### src/rtl/logic_unit_pkg.sv
// Shared operation encodings for the logic unit and the processor ALU.
package logic_unit_pkg;

  localparam int OP_W = 3;

  typedef enum logic [OP_W-1:0] {
    OP_AND  = 3'b000,
    OP_OR   = 3'b001,
    OP_XOR  = 3'b010,
    OP_NAND = 3'b011,
    OP_NOR  = 3'b100,
    OP_XNOR = 3'b101,
    OP_NOT  = 3'b110,
    OP_PASS = 3'b111
  } op_e;

  // Evaluated at full 64-bit width; callers truncate to their operand width.
  function automatic logic [63:0] apply_op(input op_e op, input logic [63:0] a,
                                           input logic [63:0] b);
    case (op)
      OP_AND:  return a & b;
      OP_OR:   return a | b;
      OP_XOR:  return a ^ b;
      OP_NAND: return ~(a & b);
      OP_NOR:  return ~(a | b);
      OP_XNOR: return ~(a ^ b);
      OP_NOT:  return ~a;
      OP_PASS: return a;
      default: return a;
    endcase
  endfunction

endpackage

### src/rtl/logic_unit_result_fifo.sv
// Result buffer: DEPTH-entry FIFO with a registered head output that holds
// its last value when empty, and full-with-pop pass-through on in_ready.
module result_fifo #(
  parameter int WIDTH = 8,
  parameter int DEPTH = 2
) (
  input  logic                     clk,
  input  logic                     rst,
  input  logic                     push,
  output logic                     in_ready,
  input  logic [WIDTH-1:0]         data_in,
  input  logic                     pop_req,
  output logic                     valid,
  output logic [WIDTH-1:0]         data_out,
  output logic [$clog2(DEPTH):0]   count
);

  localparam int PW = (DEPTH > 1) ? $clog2(DEPTH) : 1;
  localparam int CW = $clog2(DEPTH) + 1;

  logic [WIDTH-1:0] mem [DEPTH];
  logic [PW-1:0]    rd_ptr;
  logic [PW-1:0]    wr_ptr;
  logic [PW-1:0]    rd_next;
  logic [CW-1:0]    count_next;
  logic [WIDTH-1:0] head_next;
  logic             do_push;
  logic             do_pop;

  assign in_ready = !rst && ((count < CW'(DEPTH)) || pop_req);
  assign do_push  = push && in_ready;
  assign do_pop   = valid && pop_req;

  // Next pointer/count and the value the head register must show after this edge.
  always_comb begin
    rd_next    = do_pop ? rd_ptr + PW'(1) : rd_ptr;
    count_next = count;
    head_next  = data_out;
    case ({do_push, do_pop})
      2'b10:   count_next = count + CW'(1);
      2'b01:   count_next = count - CW'(1);
      default: count_next = count;
    endcase
    if (count_next != CW'(0)) begin
      if (!valid) begin
        head_next = data_in;
      end else if (do_pop) begin
        // The new head may be the entry being written on this same edge.
        head_next = (do_push && (rd_next == wr_ptr)) ? data_in : mem[rd_next];
      end else begin
        head_next = data_out;
      end
    end else begin
      head_next = data_out;
    end
  end

  // Pointer, occupancy and registered head state.
  always_ff @(posedge clk) begin
    if (rst) begin
      rd_ptr   <= '0;
      wr_ptr   <= '0;
      count    <= '0;
      valid    <= 1'b0;
      data_out <= '0;
    end else begin
      rd_ptr   <= rd_next;
      wr_ptr   <= do_push ? wr_ptr + PW'(1) : wr_ptr;
      count    <= count_next;
      valid    <= (count_next != CW'(0));
      data_out <= head_next;
    end
  end

  // Storage array; do_push is already blocked during reset.
  always_ff @(posedge clk) begin
    if (do_push) begin
      mem[wr_ptr] <= data_in;
    end
  end

endmodule

### src/rtl/logic_unit.sv
// Bitwise logic unit with a buffered, in-order result stream.
// Optional LOGIC_UNIT_FLAGS_EN adds per-result Out_Zero / Out_Parity outputs.
module logic_unit
  import logic_unit_pkg::*;
#(
  parameter int WIDTH = 8,
  parameter int DEPTH = 2
) (
  input  logic                   Clock,
  input  logic                   Reset,
  input  logic                   In_Valid,
  output logic                   In_Ready,
  input  logic [OP_W-1:0]        Op,
  input  logic [WIDTH-1:0]       A,
  input  logic [WIDTH-1:0]       B,
  output logic                   Out_Valid,
  input  logic                   Out_Ready,
  output logic [WIDTH-1:0]       Resultado,
`ifdef LOGIC_UNIT_FLAGS_EN
  output logic                   Out_Zero,
  output logic                   Out_Parity,
`endif
  output logic [$clog2(DEPTH):0] Count
);

  logic [WIDTH-1:0] result;

  assign result = WIDTH'(apply_op(op_e'(Op), 64'(A), 64'(B)));

`ifdef LOGIC_UNIT_FLAGS_EN
  localparam int ENTRY_W = WIDTH + 2;

  function automatic logic parity_of(input logic [WIDTH-1:0] v);
    return ^v;
  endfunction

  logic [ENTRY_W-1:0] entry_in;
  logic [ENTRY_W-1:0] entry_out;

  assign entry_in   = {(result == '0), parity_of(result), result};
  assign Out_Zero   = entry_out[WIDTH+1];
  assign Out_Parity = entry_out[WIDTH];
  assign Resultado  = entry_out[WIDTH-1:0];
`else
  localparam int ENTRY_W = WIDTH;

  logic [ENTRY_W-1:0] entry_in;
  logic [ENTRY_W-1:0] entry_out;

  assign entry_in  = result;
  assign Resultado = entry_out;
`endif

  result_fifo #(
    .WIDTH (ENTRY_W),
    .DEPTH (DEPTH)
  ) u_fifo (
    .clk      (Clock),
    .rst      (Reset),
    .push     (In_Valid),
    .in_ready (In_Ready),
    .data_in  (entry_in),
    .pop_req  (Out_Ready),
    .valid    (Out_Valid),
    .data_out (entry_out),
    .count    (Count)
  );

endmodule

### config.mk
export PLATFORM = ihp-sg13g2
export DESIGN_NAME = logic_unit
export DESIGN_NICKNAME = d
export VERILOG_FILES = /design/src/rtl/logic_unit_pkg.sv /design/src/rtl/logic_unit_result_fifo.sv /design/src/rtl/logic_unit.sv
export SDC_FILE = /design/constraint.sdc
export NUM_CORES = 1
export LEC_CHECK = 0
export ABC_AREA = 1
export BUFFER_PORTS_ARGS = -buffer_cell sg13g2_buf_2
export CAP_MARGIN = 20
export CORE_AREA = 35 35 123 126
export CTS_CLUSTER_DIAMETER = 150
export DETAILED_ROUTE_END_ITERATION = 6
export DIE_AREA = 0 0 158 161
export PLACE_DENSITY = 0.85
export SLEW_MARGIN = 20
export SYNTH_ARGS = -nofsm -noshare
export SYNTH_HDL_FRONTEND = slang
export SYNTH_SLANG_ARGS = --single-unit
### constraint.sdc
create_clock -name Clock -period 1.1 [get_ports Clock]
set_input_delay 0.11 -clock Clock [delete_from_list [all_inputs] [get_ports Clock]]
set_output_delay 0.11 -clock Clock [all_outputs]
set_load 0.02 [all_outputs]
==> run metrics, run 1 <==
first-pass GRT wire length 13100 um; Core Box Area 7640 um^2; largest net degree at the start of global routing 9; register area share after synthesis 38.5%; Flop pwr share 46.7%; HP Class input port to flop; area grow syn2layout 33.8%; Net Sw Frac 29.7%; worst vdd ir 11.2 mV; critical path startpoint category flop; drt first pass iters 4; final-report setup violation count 8; Critical Path RT 1190 ps; Mapped Cells 315; Worst Path Max Fanout 7; #FFs+latches synth 29; Core Rows 23; H-tree lvl count 3; final hold violations 0; post-route setup slack -101 ps; max_cap viols 0; total CTS buffers 9; vias in the first global route 2262; most frequent cells in the layout nor2_1 (60), nand2_1 (46), inv_1 (38), buf_1 (38), buf_2 (38); endpoint kind of the worst setup timing path flop; YS warnings 1; RSZ-0062 raised after global routing true; via-per-instance ratio 5.26; DRC 0; Initial Util 48.3%; post-route minimum period 1200 ps; max-slew violations 0; Internal 3.14 mW; drt total wl 8270 um; Die Span X 158 um; Final ANT Viol Nets 0; Static Leakage 193 nW; arrival time worst endpoint 1290 ps; Sw Pwr 1.32 mW; max-fanout violation count 0; share of layout cells above drive strength 1 21.2%; WL per Instance 19.1 um; DIE AREA 25400 um^2; Syn Area/Cell 11.7 um^2; RePlAce Congestion 0.521; # nets final 452; I/O pin count 35; Die H 161 um; Post-Syn Area 3690 um^2; Crit Path Class flop to flop; WHS 165 ps; Post-CTS Hold Fix Bufs 0; latest clock arrival within the worst-skew pair 220 ps; initial antenna violation count 0; Core Util, Final 64.6%; status finished, violations left; # Taps 0; CTS sink count 29; CTS tree built; Worst Tran Pin Value 334 ps; clk root buf buf_4; Layout fillers 427; Layout Skew 4.22 ps; global route total overflow 0; Max-slew headroom 86.7%; commonest non-fill, non-tap cell in the layout nor2_1; # port buffers 34; Clock Pin Slew Worst Setup and Hold Paths 40 ps; pwr dens 904 nW/um^2; Max Fclk 833 MHz; Comb pwr share 39.7%; Clock Path Buffers 2; Tot GR Track Use 4.44%; ANT cells 0; via count 2281; Starting DRT DRC Count 109; failing checks negative setup slack; Tcrit/Tclk final 109%; Clock power frac 13.6%; Yosys cell types 23; dpl hpwl 6600 um
-- sequential cells by signal, summed over array words and instances (netlist names) --
| signal | flops |
|---|---|
| u_fifo.mem | 16 |
| u_fifo.data_out | 8 |
| u_fifo.count | 2 |
| u_fifo.rd_ptr | 1 |
| u_fifo.valid | 1 |
| u_fifo.wr_ptr | 1 |
-- layer usage --
metal	GRT usage [%]	routed length, um	vias to the layer above
Metal1	-	-	1223
Metal2	10.7	4030	978
Metal3	7.35	3770	80
Metal5	0	0	-
Metal4	0	482	0
-- stage by stage --
| stage | cells | power (mW) | setup slack [ps] | setup TNS [ps] | area, um^2 |
|---|---|---|---|---|---|
| CTS | 434 | 4.42 | -33.1 | -190 | 4880 |
| detailed placement | 412 | 3.68 | -164 | -2000 | 4580 |
| global placement | 412 | 3.62 | -94.7 | -774 | 4580 |
| finish | 434 | 4.46 | -101 | -667 | 4940 |
| global route | 434 | 4.76 | -165 | -1410 | 4940 |
| floorplan | 343 | 3.03 | -107 | -696 | 3890 |
-- power by group through the flow --
stage,Clock (mW),Sequential [mW],Combinational (mW)
final,0.608,2.08,1.77
after floorplan,0,2.18,0.848
after global placement,0,2.08,1.53
after CTS,0.625,2.09,1.71
after detailed placement,0,2.10,1.58
after global routing,0.681,2.12,1.96
-- kinds of logic after synthesis --
kind of cell              synth area share, %
and+or+nand+nor                          39.5
AOI/OAI and AO/OA                        13.5
buffers and inverters                    6.99
DFF                                      38.5
xor gates and xnor gates                0.787
muxes                                   0.492
other                                   0.197
-- worst max-delay path, cell delays in order (launching register included) --
cell and delay, ps:
dfrbpq_1 180, nand2_2 50, nand3_1 110, buf_1 100
inv_1 60, nand2_2 70, nor2_2 100, nor2_2 70
buf_8 90, nor2_1 80, nor2_2 50, nand2_2 40
nor2b_1 80
-- worst paths after layout --
| check | cells after the start | start | slack [ps] | to |
|---|---|---|---|---|
| hold reg to reg | 2 | u_fifo.mem[1][6] | 310 | u_fifo.mem[1][6] |
| setup / recovery | 12 | u_fifo.count[1] | -100 | u_fifo.data_out[1] |
| setup reg to reg | 12 | u_fifo.count[1] | -100 | u_fifo.data_out[1] |
| hold / removal | 3 | Reset | 170 | u_fifo.valid |
-- repair_timing --
| action | 4_1_cts | 5_1_grt |
|---|---|---|
| endpoints found under the setup margin | 10 | 17 |
| pin swaps | 8 | 6 |
| gates resized for setup | 17 | 16 |
| setup buffers | 6 | 2 |
-- layout make-up --
cell class / count / area, um^2 / area share (%)
inverters: 37 / 205 / 4.15
clock buffers: 13 / 160 / 3.24
clock inverters: 3 / 16.3 / 0.331
repair buffers: 82 / 822 / 16.7
multi-input cells: 241 / 2100 / 42.5
tie cells: 29 / 210 / 4.26
flip-flops and latches: 29 / 1420 / 28.8
-- synth_stat cells --
master / n / area share [%]
a22oi_1: 5 / 1.5
xor2_1: 1 / 0.39
nor2_2: 3 / 0.89
nor2_1: 67 / 13
dfrbpq_1: 29 / 39
xnor2_1: 1 / 0.39
a21oi_1: 35 / 8.6
nand3_1: 10 / 2.5
inv_1: 36 / 5.3
nand2b_1: 6 / 1.5
and2_1: 1 / 0.25
tiehi: 1 / 0.20
o21ai_1: 14 / 3.4
nand2_2: 3 / 0.89
buf_2: 2 / 0.49
nand2_1: 61 / 12
inv_2: 1 / 0.20
nor3_1: 9 / 2.2
buf_1: 5 / 0.98
nor2b_1: 22 / 5.4
mux2_1: 1 / 0.49
nor3_2: 1 / 0.44
nand4_1: 1 / 0.30
Note: power is estimated with default switching activity, not from simulation.
==> run 2, diff against run 1 <==
- CTS_BUF_LIST: not set -> sg13g2_buf_16
- RECOVER_POWER: not set -> 100
==> run metrics, run 2 (same netlist as run 1, synthesis figures left out) <==
WL per Instance 19.3 um (was 19.1 um); Static Leakage 188 nW (was 193 nW); post-route minimum period 1200 ps (about the same); CTS tree built (unchanged); DIE AREA 25400 um^2 (unchanged); Max-slew headroom 86.6% (was 86.7%); share of layout cells above drive strength 1 18.5% (was 21.2%); drt first pass iters 4 (unchanged); reg-to-reg startpoint u_fifo.valid (was u_fifo.count[1]); ANT cells 0 (unchanged); vias in the first global route 2243 (was 2262); via count 2282 (was 2281); Tot GR Track Use 4.37% (was 4.44%); max_cap viols 0 (unchanged); via-per-instance ratio 5.28 (was 5.26); WHS 243 ps (was 165 ps); Core Util, Final 67.5% (was 64.6%); post-route setup slack -101 ps (about the same); worst vdd ir 6.59 mV (was 11.2 mV); dpl hpwl 6600 um (unchanged); layer with the highest usage Metal2 (unchanged); most frequent cells in the layout nor2_1 (66), nand2_1 (45), inv_1 (43) (was nor2_1 (60), nand2_1 (46), inv_1 (38), buf_1 (38), buf_2 (38)); DRC 0 (unchanged); Layout fillers 410 (was 427); Metal3 wire len 3810 um (was 3770 um); Metal4 wire length 407 um (was 482 um); Metal3 Track Usage GR 7.18% (was 7.35%); # Taps 0 (unchanged); pre-CTS setup slack -164 ps (unchanged); setup TNS -736 ps (was -667 ps); Metal2 wire length 4130 um (was 4030 um); Worst Path Max Fanout 7 (unchanged); Tcrit/Tclk final 109% (about the same); max-fanout violation count 0 (unchanged); footprint of the multi-input gates 2080 um^2 (was 2100 um^2); CTS sink count 29 (unchanged); arrival time worst endpoint 1240 ps (was 1290 ps); Core Rows 23 (unchanged); Starting DRT DRC Count 111 (was 109); Max Fclk 833 MHz (about the same); Worst Tran Pin Value 335 ps (was 334 ps); R2R Setup Slk -100 ps (about the same); pwr dens 1060 nW/um^2 (was 904 nW/um^2); I/O pin count 35 (unchanged); biggest registers after layout u_fifo.mem x16, u_fifo.data_out x8, u_fifo.count x2 (unchanged); status finished, violations left (unchanged); first-pass GRT wire length 12800 um (was 13100 um); Critical Path RT 1140 ps (was 1190 ps); # port buffers 34 (unchanged); largest net degree at the start of global routing 9 (unchanged); critical path startpoint category flop (unchanged); final hold violations 0 (unchanged); Metal4 GRT Util 0% (unchanged); Cells after DPL 412 (unchanged); clk root buf buf_16 (was buf_4); total CTS buffers 9 (unchanged); RePlAce Congestion 0.521 (unchanged); area grow syn2layout 39.8% (was 33.8%); Core Box Area 7640 um^2 (unchanged); RSZ-0062 raised after global routing true (unchanged); DP Area 4580 um^2 (unchanged); crit path capture u_fifo.data_out[4] (was u_fifo.data_out[1]); Crit Reg-Reg Endpoint u_fifo.data_out[4] (was u_fifo.data_out[1]); Final ANT Viol Nets 0 (unchanged); initial antenna violation count 0 (unchanged); # nets final 450 (was 452); post-route insts no fill 432 (was 434); commonest non-fill, non-tap cell in the layout nor2_1 (unchanged); design area 5160 um^2 (was 4940 um^2); CP startpoint u_fifo.valid (was u_fifo.count[1]); Clock Pin Slew Worst Setup and Hold Paths 20 ps (was 40 ps); Reg2Reg Depth 11 (was 12); H-tree lvl count 3 (unchanged); Initial Util 48.3% (unchanged); Metal2 global-route usage 10.6% (was 10.7%); drt total wl 8340 um (was 8270 um); Biggest register u_fifo.mem (unchanged); Sequential Area 1420 um^2 (about the same); global route total overflow 0 (unchanged); final-report setup violation count 8 (unchanged); Crit Path Class flop to flop (unchanged); Layout Skew 1.29 ps (was 4.22 ps); Tot Pwr 5.46 mW (was 4.46 mW); Clock Path Buffers 2 (unchanged); max-slew violations 0 (unchanged); Die Span X 158 um (unchanged); Die H 161 um (unchanged); flip-flop count of the largest register after layout 16 (unchanged); latest clock arrival within the worst-skew pair 160 ps (was 220 ps); HP Class input port to flop (unchanged); failing checks negative setup slack (unchanged); endpoint kind of the worst setup timing path flop (unchanged)
run 2: critical path: stages (launching register included):
cell and delay [ps]:
dfrbpq_2 180, nand2_2 40, buf_1 70, nand4_1 170
nand2_2 80, xnor2_1 180, nand2_2 90, nand2_2 50
buf_8 90, nand2_2 60, nand2_2 30, nor2b_1 30
run 2: worst min path at each step:
stage	to	cells after the start	slack, ps	start
detailed placement	u_fifo.mem[1][5]	2	290	u_fifo.mem[1][5]
global placement	u_fifo.mem[1][4]	2	290	u_fifo.mem[1][4]
CTS	u_fifo.rd_ptr	3	230	Reset
global route	u_fifo.valid	3	250	Reset
finish	u_fifo.valid	3	240	Reset
floorplan	u_fifo.valid	1	160	Reset
run 2: repair_timing:
item | 4_1_cts | 5_1_grt
setup buffers | 2 | 5
gates cloned | 0 | 0
resized for setup | 10 | 15
hold buffers | 0 | 0
endpoints found under the setup margin | 11 | 23
pin swaps | 6 | 5
run 2: layer usage:
layer,part of all wire (%),vias up
Metal5,0,-
Metal4,4.9,0
Metal3,46,76
Metal2,49,990
Metal1,-,1216
run 2: cell type report:
| cell class | instances | share of cell area, % |
|---|---|---|
| flip-flops and latches | 29 | 27.6 |
| clock buffers | 9 | 7.92 |
| clock inverters | 7 | 0.739 |
| multi-input cells | 241 | 40.4 |
| tie cells | 29 | 4.08 |
| inverters | 37 | 3.94 |
| repair buffers | 80 | 15.3 |
run 2: power by group:
part           internal (mW)  switching, mW
sequential              1.97          0.129
combinational          0.811          0.945
clock                   1.20          0.407
==> run 3, diff against run 2 <==
- clock period: 1.1 -> 0.95 ns (I/O delays scaled with it)
==> run metrics, run 3 (same netlist as run 1, synthesis figures left out) <==
largest net degree at the start of global routing 9 (unchanged); Worst Path Max Fanout 5 (was 7); drt total wl 8490 um (was 8340 um); H-tree lvl count 3 (unchanged); Critical Path RT 990 ps (was 1140 ps); initial antenna violation count 0 (unchanged); Metal2 wire length 4160 um (was 4130 um); WL per Instance 18.8 um (was 19.3 um); most frequent cells in the layout nor2_1 (62), nand2_1 (47), buf_1 (45) (was nor2_1 (66), nand2_1 (45), inv_1 (43)); DRC 0 (unchanged); Critical Path Most Common Cell nand2_2 (unchanged); Metal4 wire length 323 um (was 407 um); # Taps 0 (unchanged); Biggest register u_fifo.mem (unchanged); Max stage delay on crit path 190 ps (was 180 ps); Worst Tran Pin Value 204 ps (was 335 ps); Hold Crit Start Reset (unchanged); post-route insts no fill 451 (was 432); Max-slew headroom 91.9% (was 86.6%); biggest registers after layout u_fifo.mem x16, u_fifo.data_out x8, u_fifo.count x2 (unchanged); Static Leakage 182 nW (was 188 nW); clk root buf buf_16 (unchanged); Clock Path Buffers 2 (unchanged); Metal3 wire len 4000 um (was 3810 um); global route total overflow 0 (unchanged); Cells after DPL 426 (was 412); Tot GR Track Use 4.39% (was 4.37%); reg-to-reg startpoint u_fifo.valid (unchanged); R2R Setup Slk -260 ps (was -100 ps); total CTS buffers 9 (unchanged); Crit Path Class flop to flop (unchanged); HP Class input port to flop (unchanged); flip-flop count of the largest register after layout 16 (unchanged); max-fanout violation count 0 (unchanged); pwr dens 1220 nW/um^2 (was 1060 nW/um^2); Tcrit/Tclk final 127% (was 109%); Cell Chain, Critical Path nand2_2, buf_2, nand4_1, nand2_1, xnor2_1, nand2_2, nand2_2, buf_8, nand2_2, nand2_2, nor2b_2 (was nand2_2, buf_1, nand4_1, nand2_2, xnor2_1, nand2_2, nand2_2, buf_8, nand2_2, nand2_2, nor2b_1); Initial Util 48.3% (unchanged); CTS sink count 29 (unchanged); via-per-instance ratio 5.08 (was 5.28); CTS tree built (unchanged); Worst path slowest cell xnor2_1 (was dfrbpq_2); latest clock arrival within the worst-skew pair 160 ps (about the same); setup TNS -2650 ps (was -736 ps); area grow syn2layout 44.7% (was 39.8%); final hold violations 0 (unchanged); arrival time worst endpoint 1250 ps (was 1240 ps); # port buffers 34 (unchanged); first-pass GRT wire length 12900 um (was 12800 um); Layout Skew 2.65 ps (was 1.29 ps); Die Span X 158 um (unchanged); critical path startpoint category flop (unchanged); post-route setup slack -260 ps (was -101 ps); Core Rows 23 (unchanged); post-route minimum period 1210 ps (was 1200 ps); failing checks negative setup slack (unchanged); hold worst-path end u_fifo.count[1] (was u_fifo.valid); max_cap viols 0 (unchanged); endpoint kind of the worst setup timing path flop (unchanged); Starting DRT DRC Count 140 (was 111); dpl hpwl 6350 um (was 6600 um); I/O pin count 35 (unchanged); DIE AREA 25400 um^2 (unchanged); drt first pass iters 4 (unchanged); final-report setup violation count 25 (was 8); # nets final 469 (was 450); vias in the first global route 2285 (was 2243); via count 2291 (was 2282); commonest non-fill, non-tap cell in the layout nor2_1 (unchanged); Core Box Area 7640 um^2 (unchanged); RSZ-0062 raised after global routing true (unchanged); ANT cells 0 (unchanged); status finished, violations left (unchanged); Die H 161 um (unchanged); Clock Pin Slew Worst Setup and Hold Paths 20 ps (about the same); Reg2Reg Depth 11 (unchanged); hold depth 3 (unchanged); worst vdd ir 8.28 mV (was 6.59 mV); Max Fclk 826 MHz (was 833 MHz); Crit Reg-Reg Endpoint u_fifo.data_out[4] (unchanged); RePlAce Congestion 0.513 (was 0.521); max-slew violations 0 (unchanged); Final ANT Viol Nets 0 (unchanged); share of layout cells above drive strength 1 22.0% (was 18.5%)
-- run 3: cell types whose count changed in the layout (fill, tap and decap cells not counted), moves of 2 or more --
| cell | previous run | this run |
|---|---|---|
| buf_2 | 32 | 42 |
| nor2_1 | 66 | 62 |
| buf_4 | 2 | 5 |
| nor2_2 | 4 | 8 |
| nor2b_2 | 0 | 2 |
| nand2_1 | 45 | 47 |
| buf_1 | 39 | 45 |
| nor2b_1 | 22 | 20 |
| nand2_2 | 19 | 17 |
| inv_1 | 43 | 41 |
-- run 3: worst max-delay path, delay by kind of cell (launching register included) --
kind                   cells  cell delay, ps
AND/OR/NAND/NOR            8             570
XOR/XNOR                   1             190
flip-flops                 1             180
buffers and inverters      2             170
-- run 3: worst max-delay path by stage --
stage / endpoint / depth (start not counted) / startpoint
final: u_fifo.data_out[4] / 11 / u_fifo.valid
after global routing: u_fifo.data_out[4] / 11 / u_fifo.valid
after CTS: u_fifo.data_out[4] / 13 / u_fifo.valid
after detailed placement: u_fifo.data_out[0] / 11 / Op[2]
after global placement: u_fifo.data_out[0] / 14 / Out_Ready
after floorplan: u_fifo.data_out[7] / 7 / u_fifo.valid
-- run 3: through the flow --
| stage | power, mW | setup slack, ps | instance area, um^2 | util (%) | hold WS, ps |
|---|---|---|---|---|---|
| finish | 6.50 | -260 | 5340 | 69.9 | 241 |
| global route | 6.83 | -351 | 5340 | 69.9 | 253 |
| CTS | 6.36 | -174 | 5250 | 68.7 | 218 |
| detailed placement | 4.20 | -254 | 4650 | 60.8 | 293 |
| global placement | 4.13 | -191 | 4650 | 60.8 | 290 |
| floorplan | 3.51 | -257 | 3900 | - | 148 |
-- run 3: area by class of cell --
type                    count  area [um^2]
clock buffers               9          408
clock inverters             7         38.1
fillers                   389         2300
inverters                  37          210
multi-input cells         241         2100
flip-flops and latches     29         1420
tie cells                  29          210
repair buffers             99          945
-- run 3: report_power, final --
group | switching [mW] | internal [mW] | total (mW)
Sequential | 0.151 | 2.28 | 2.43
Combinational | 1.16 | 1.04 | 2.20
Clock | 0.469 | 1.39 | 1.86
Total | 1.78 | 4.72 | 6.50
-- run 3: layer usage --
layer	global-route usage, %	vias up	share of wire (%)
Metal2	9.98	991	49
Metal5	0	-	0
Metal4	0	0	3.8
Metal1	-	1256	-
Metal3	7.74	44	47
-- run 3: what timing repair did --
| item | in CTS | in global routing |
|---|---|---|
| hold endpoints to repair | 0 | 0 |
| hold buffers | 0 | 0 |
| gates resized for setup | 26 | 13 |
| setup buffers | 7 | 5 |
| endpoints found under the setup margin | 24 | 27 |
| pin swaps | 5 | 6 |
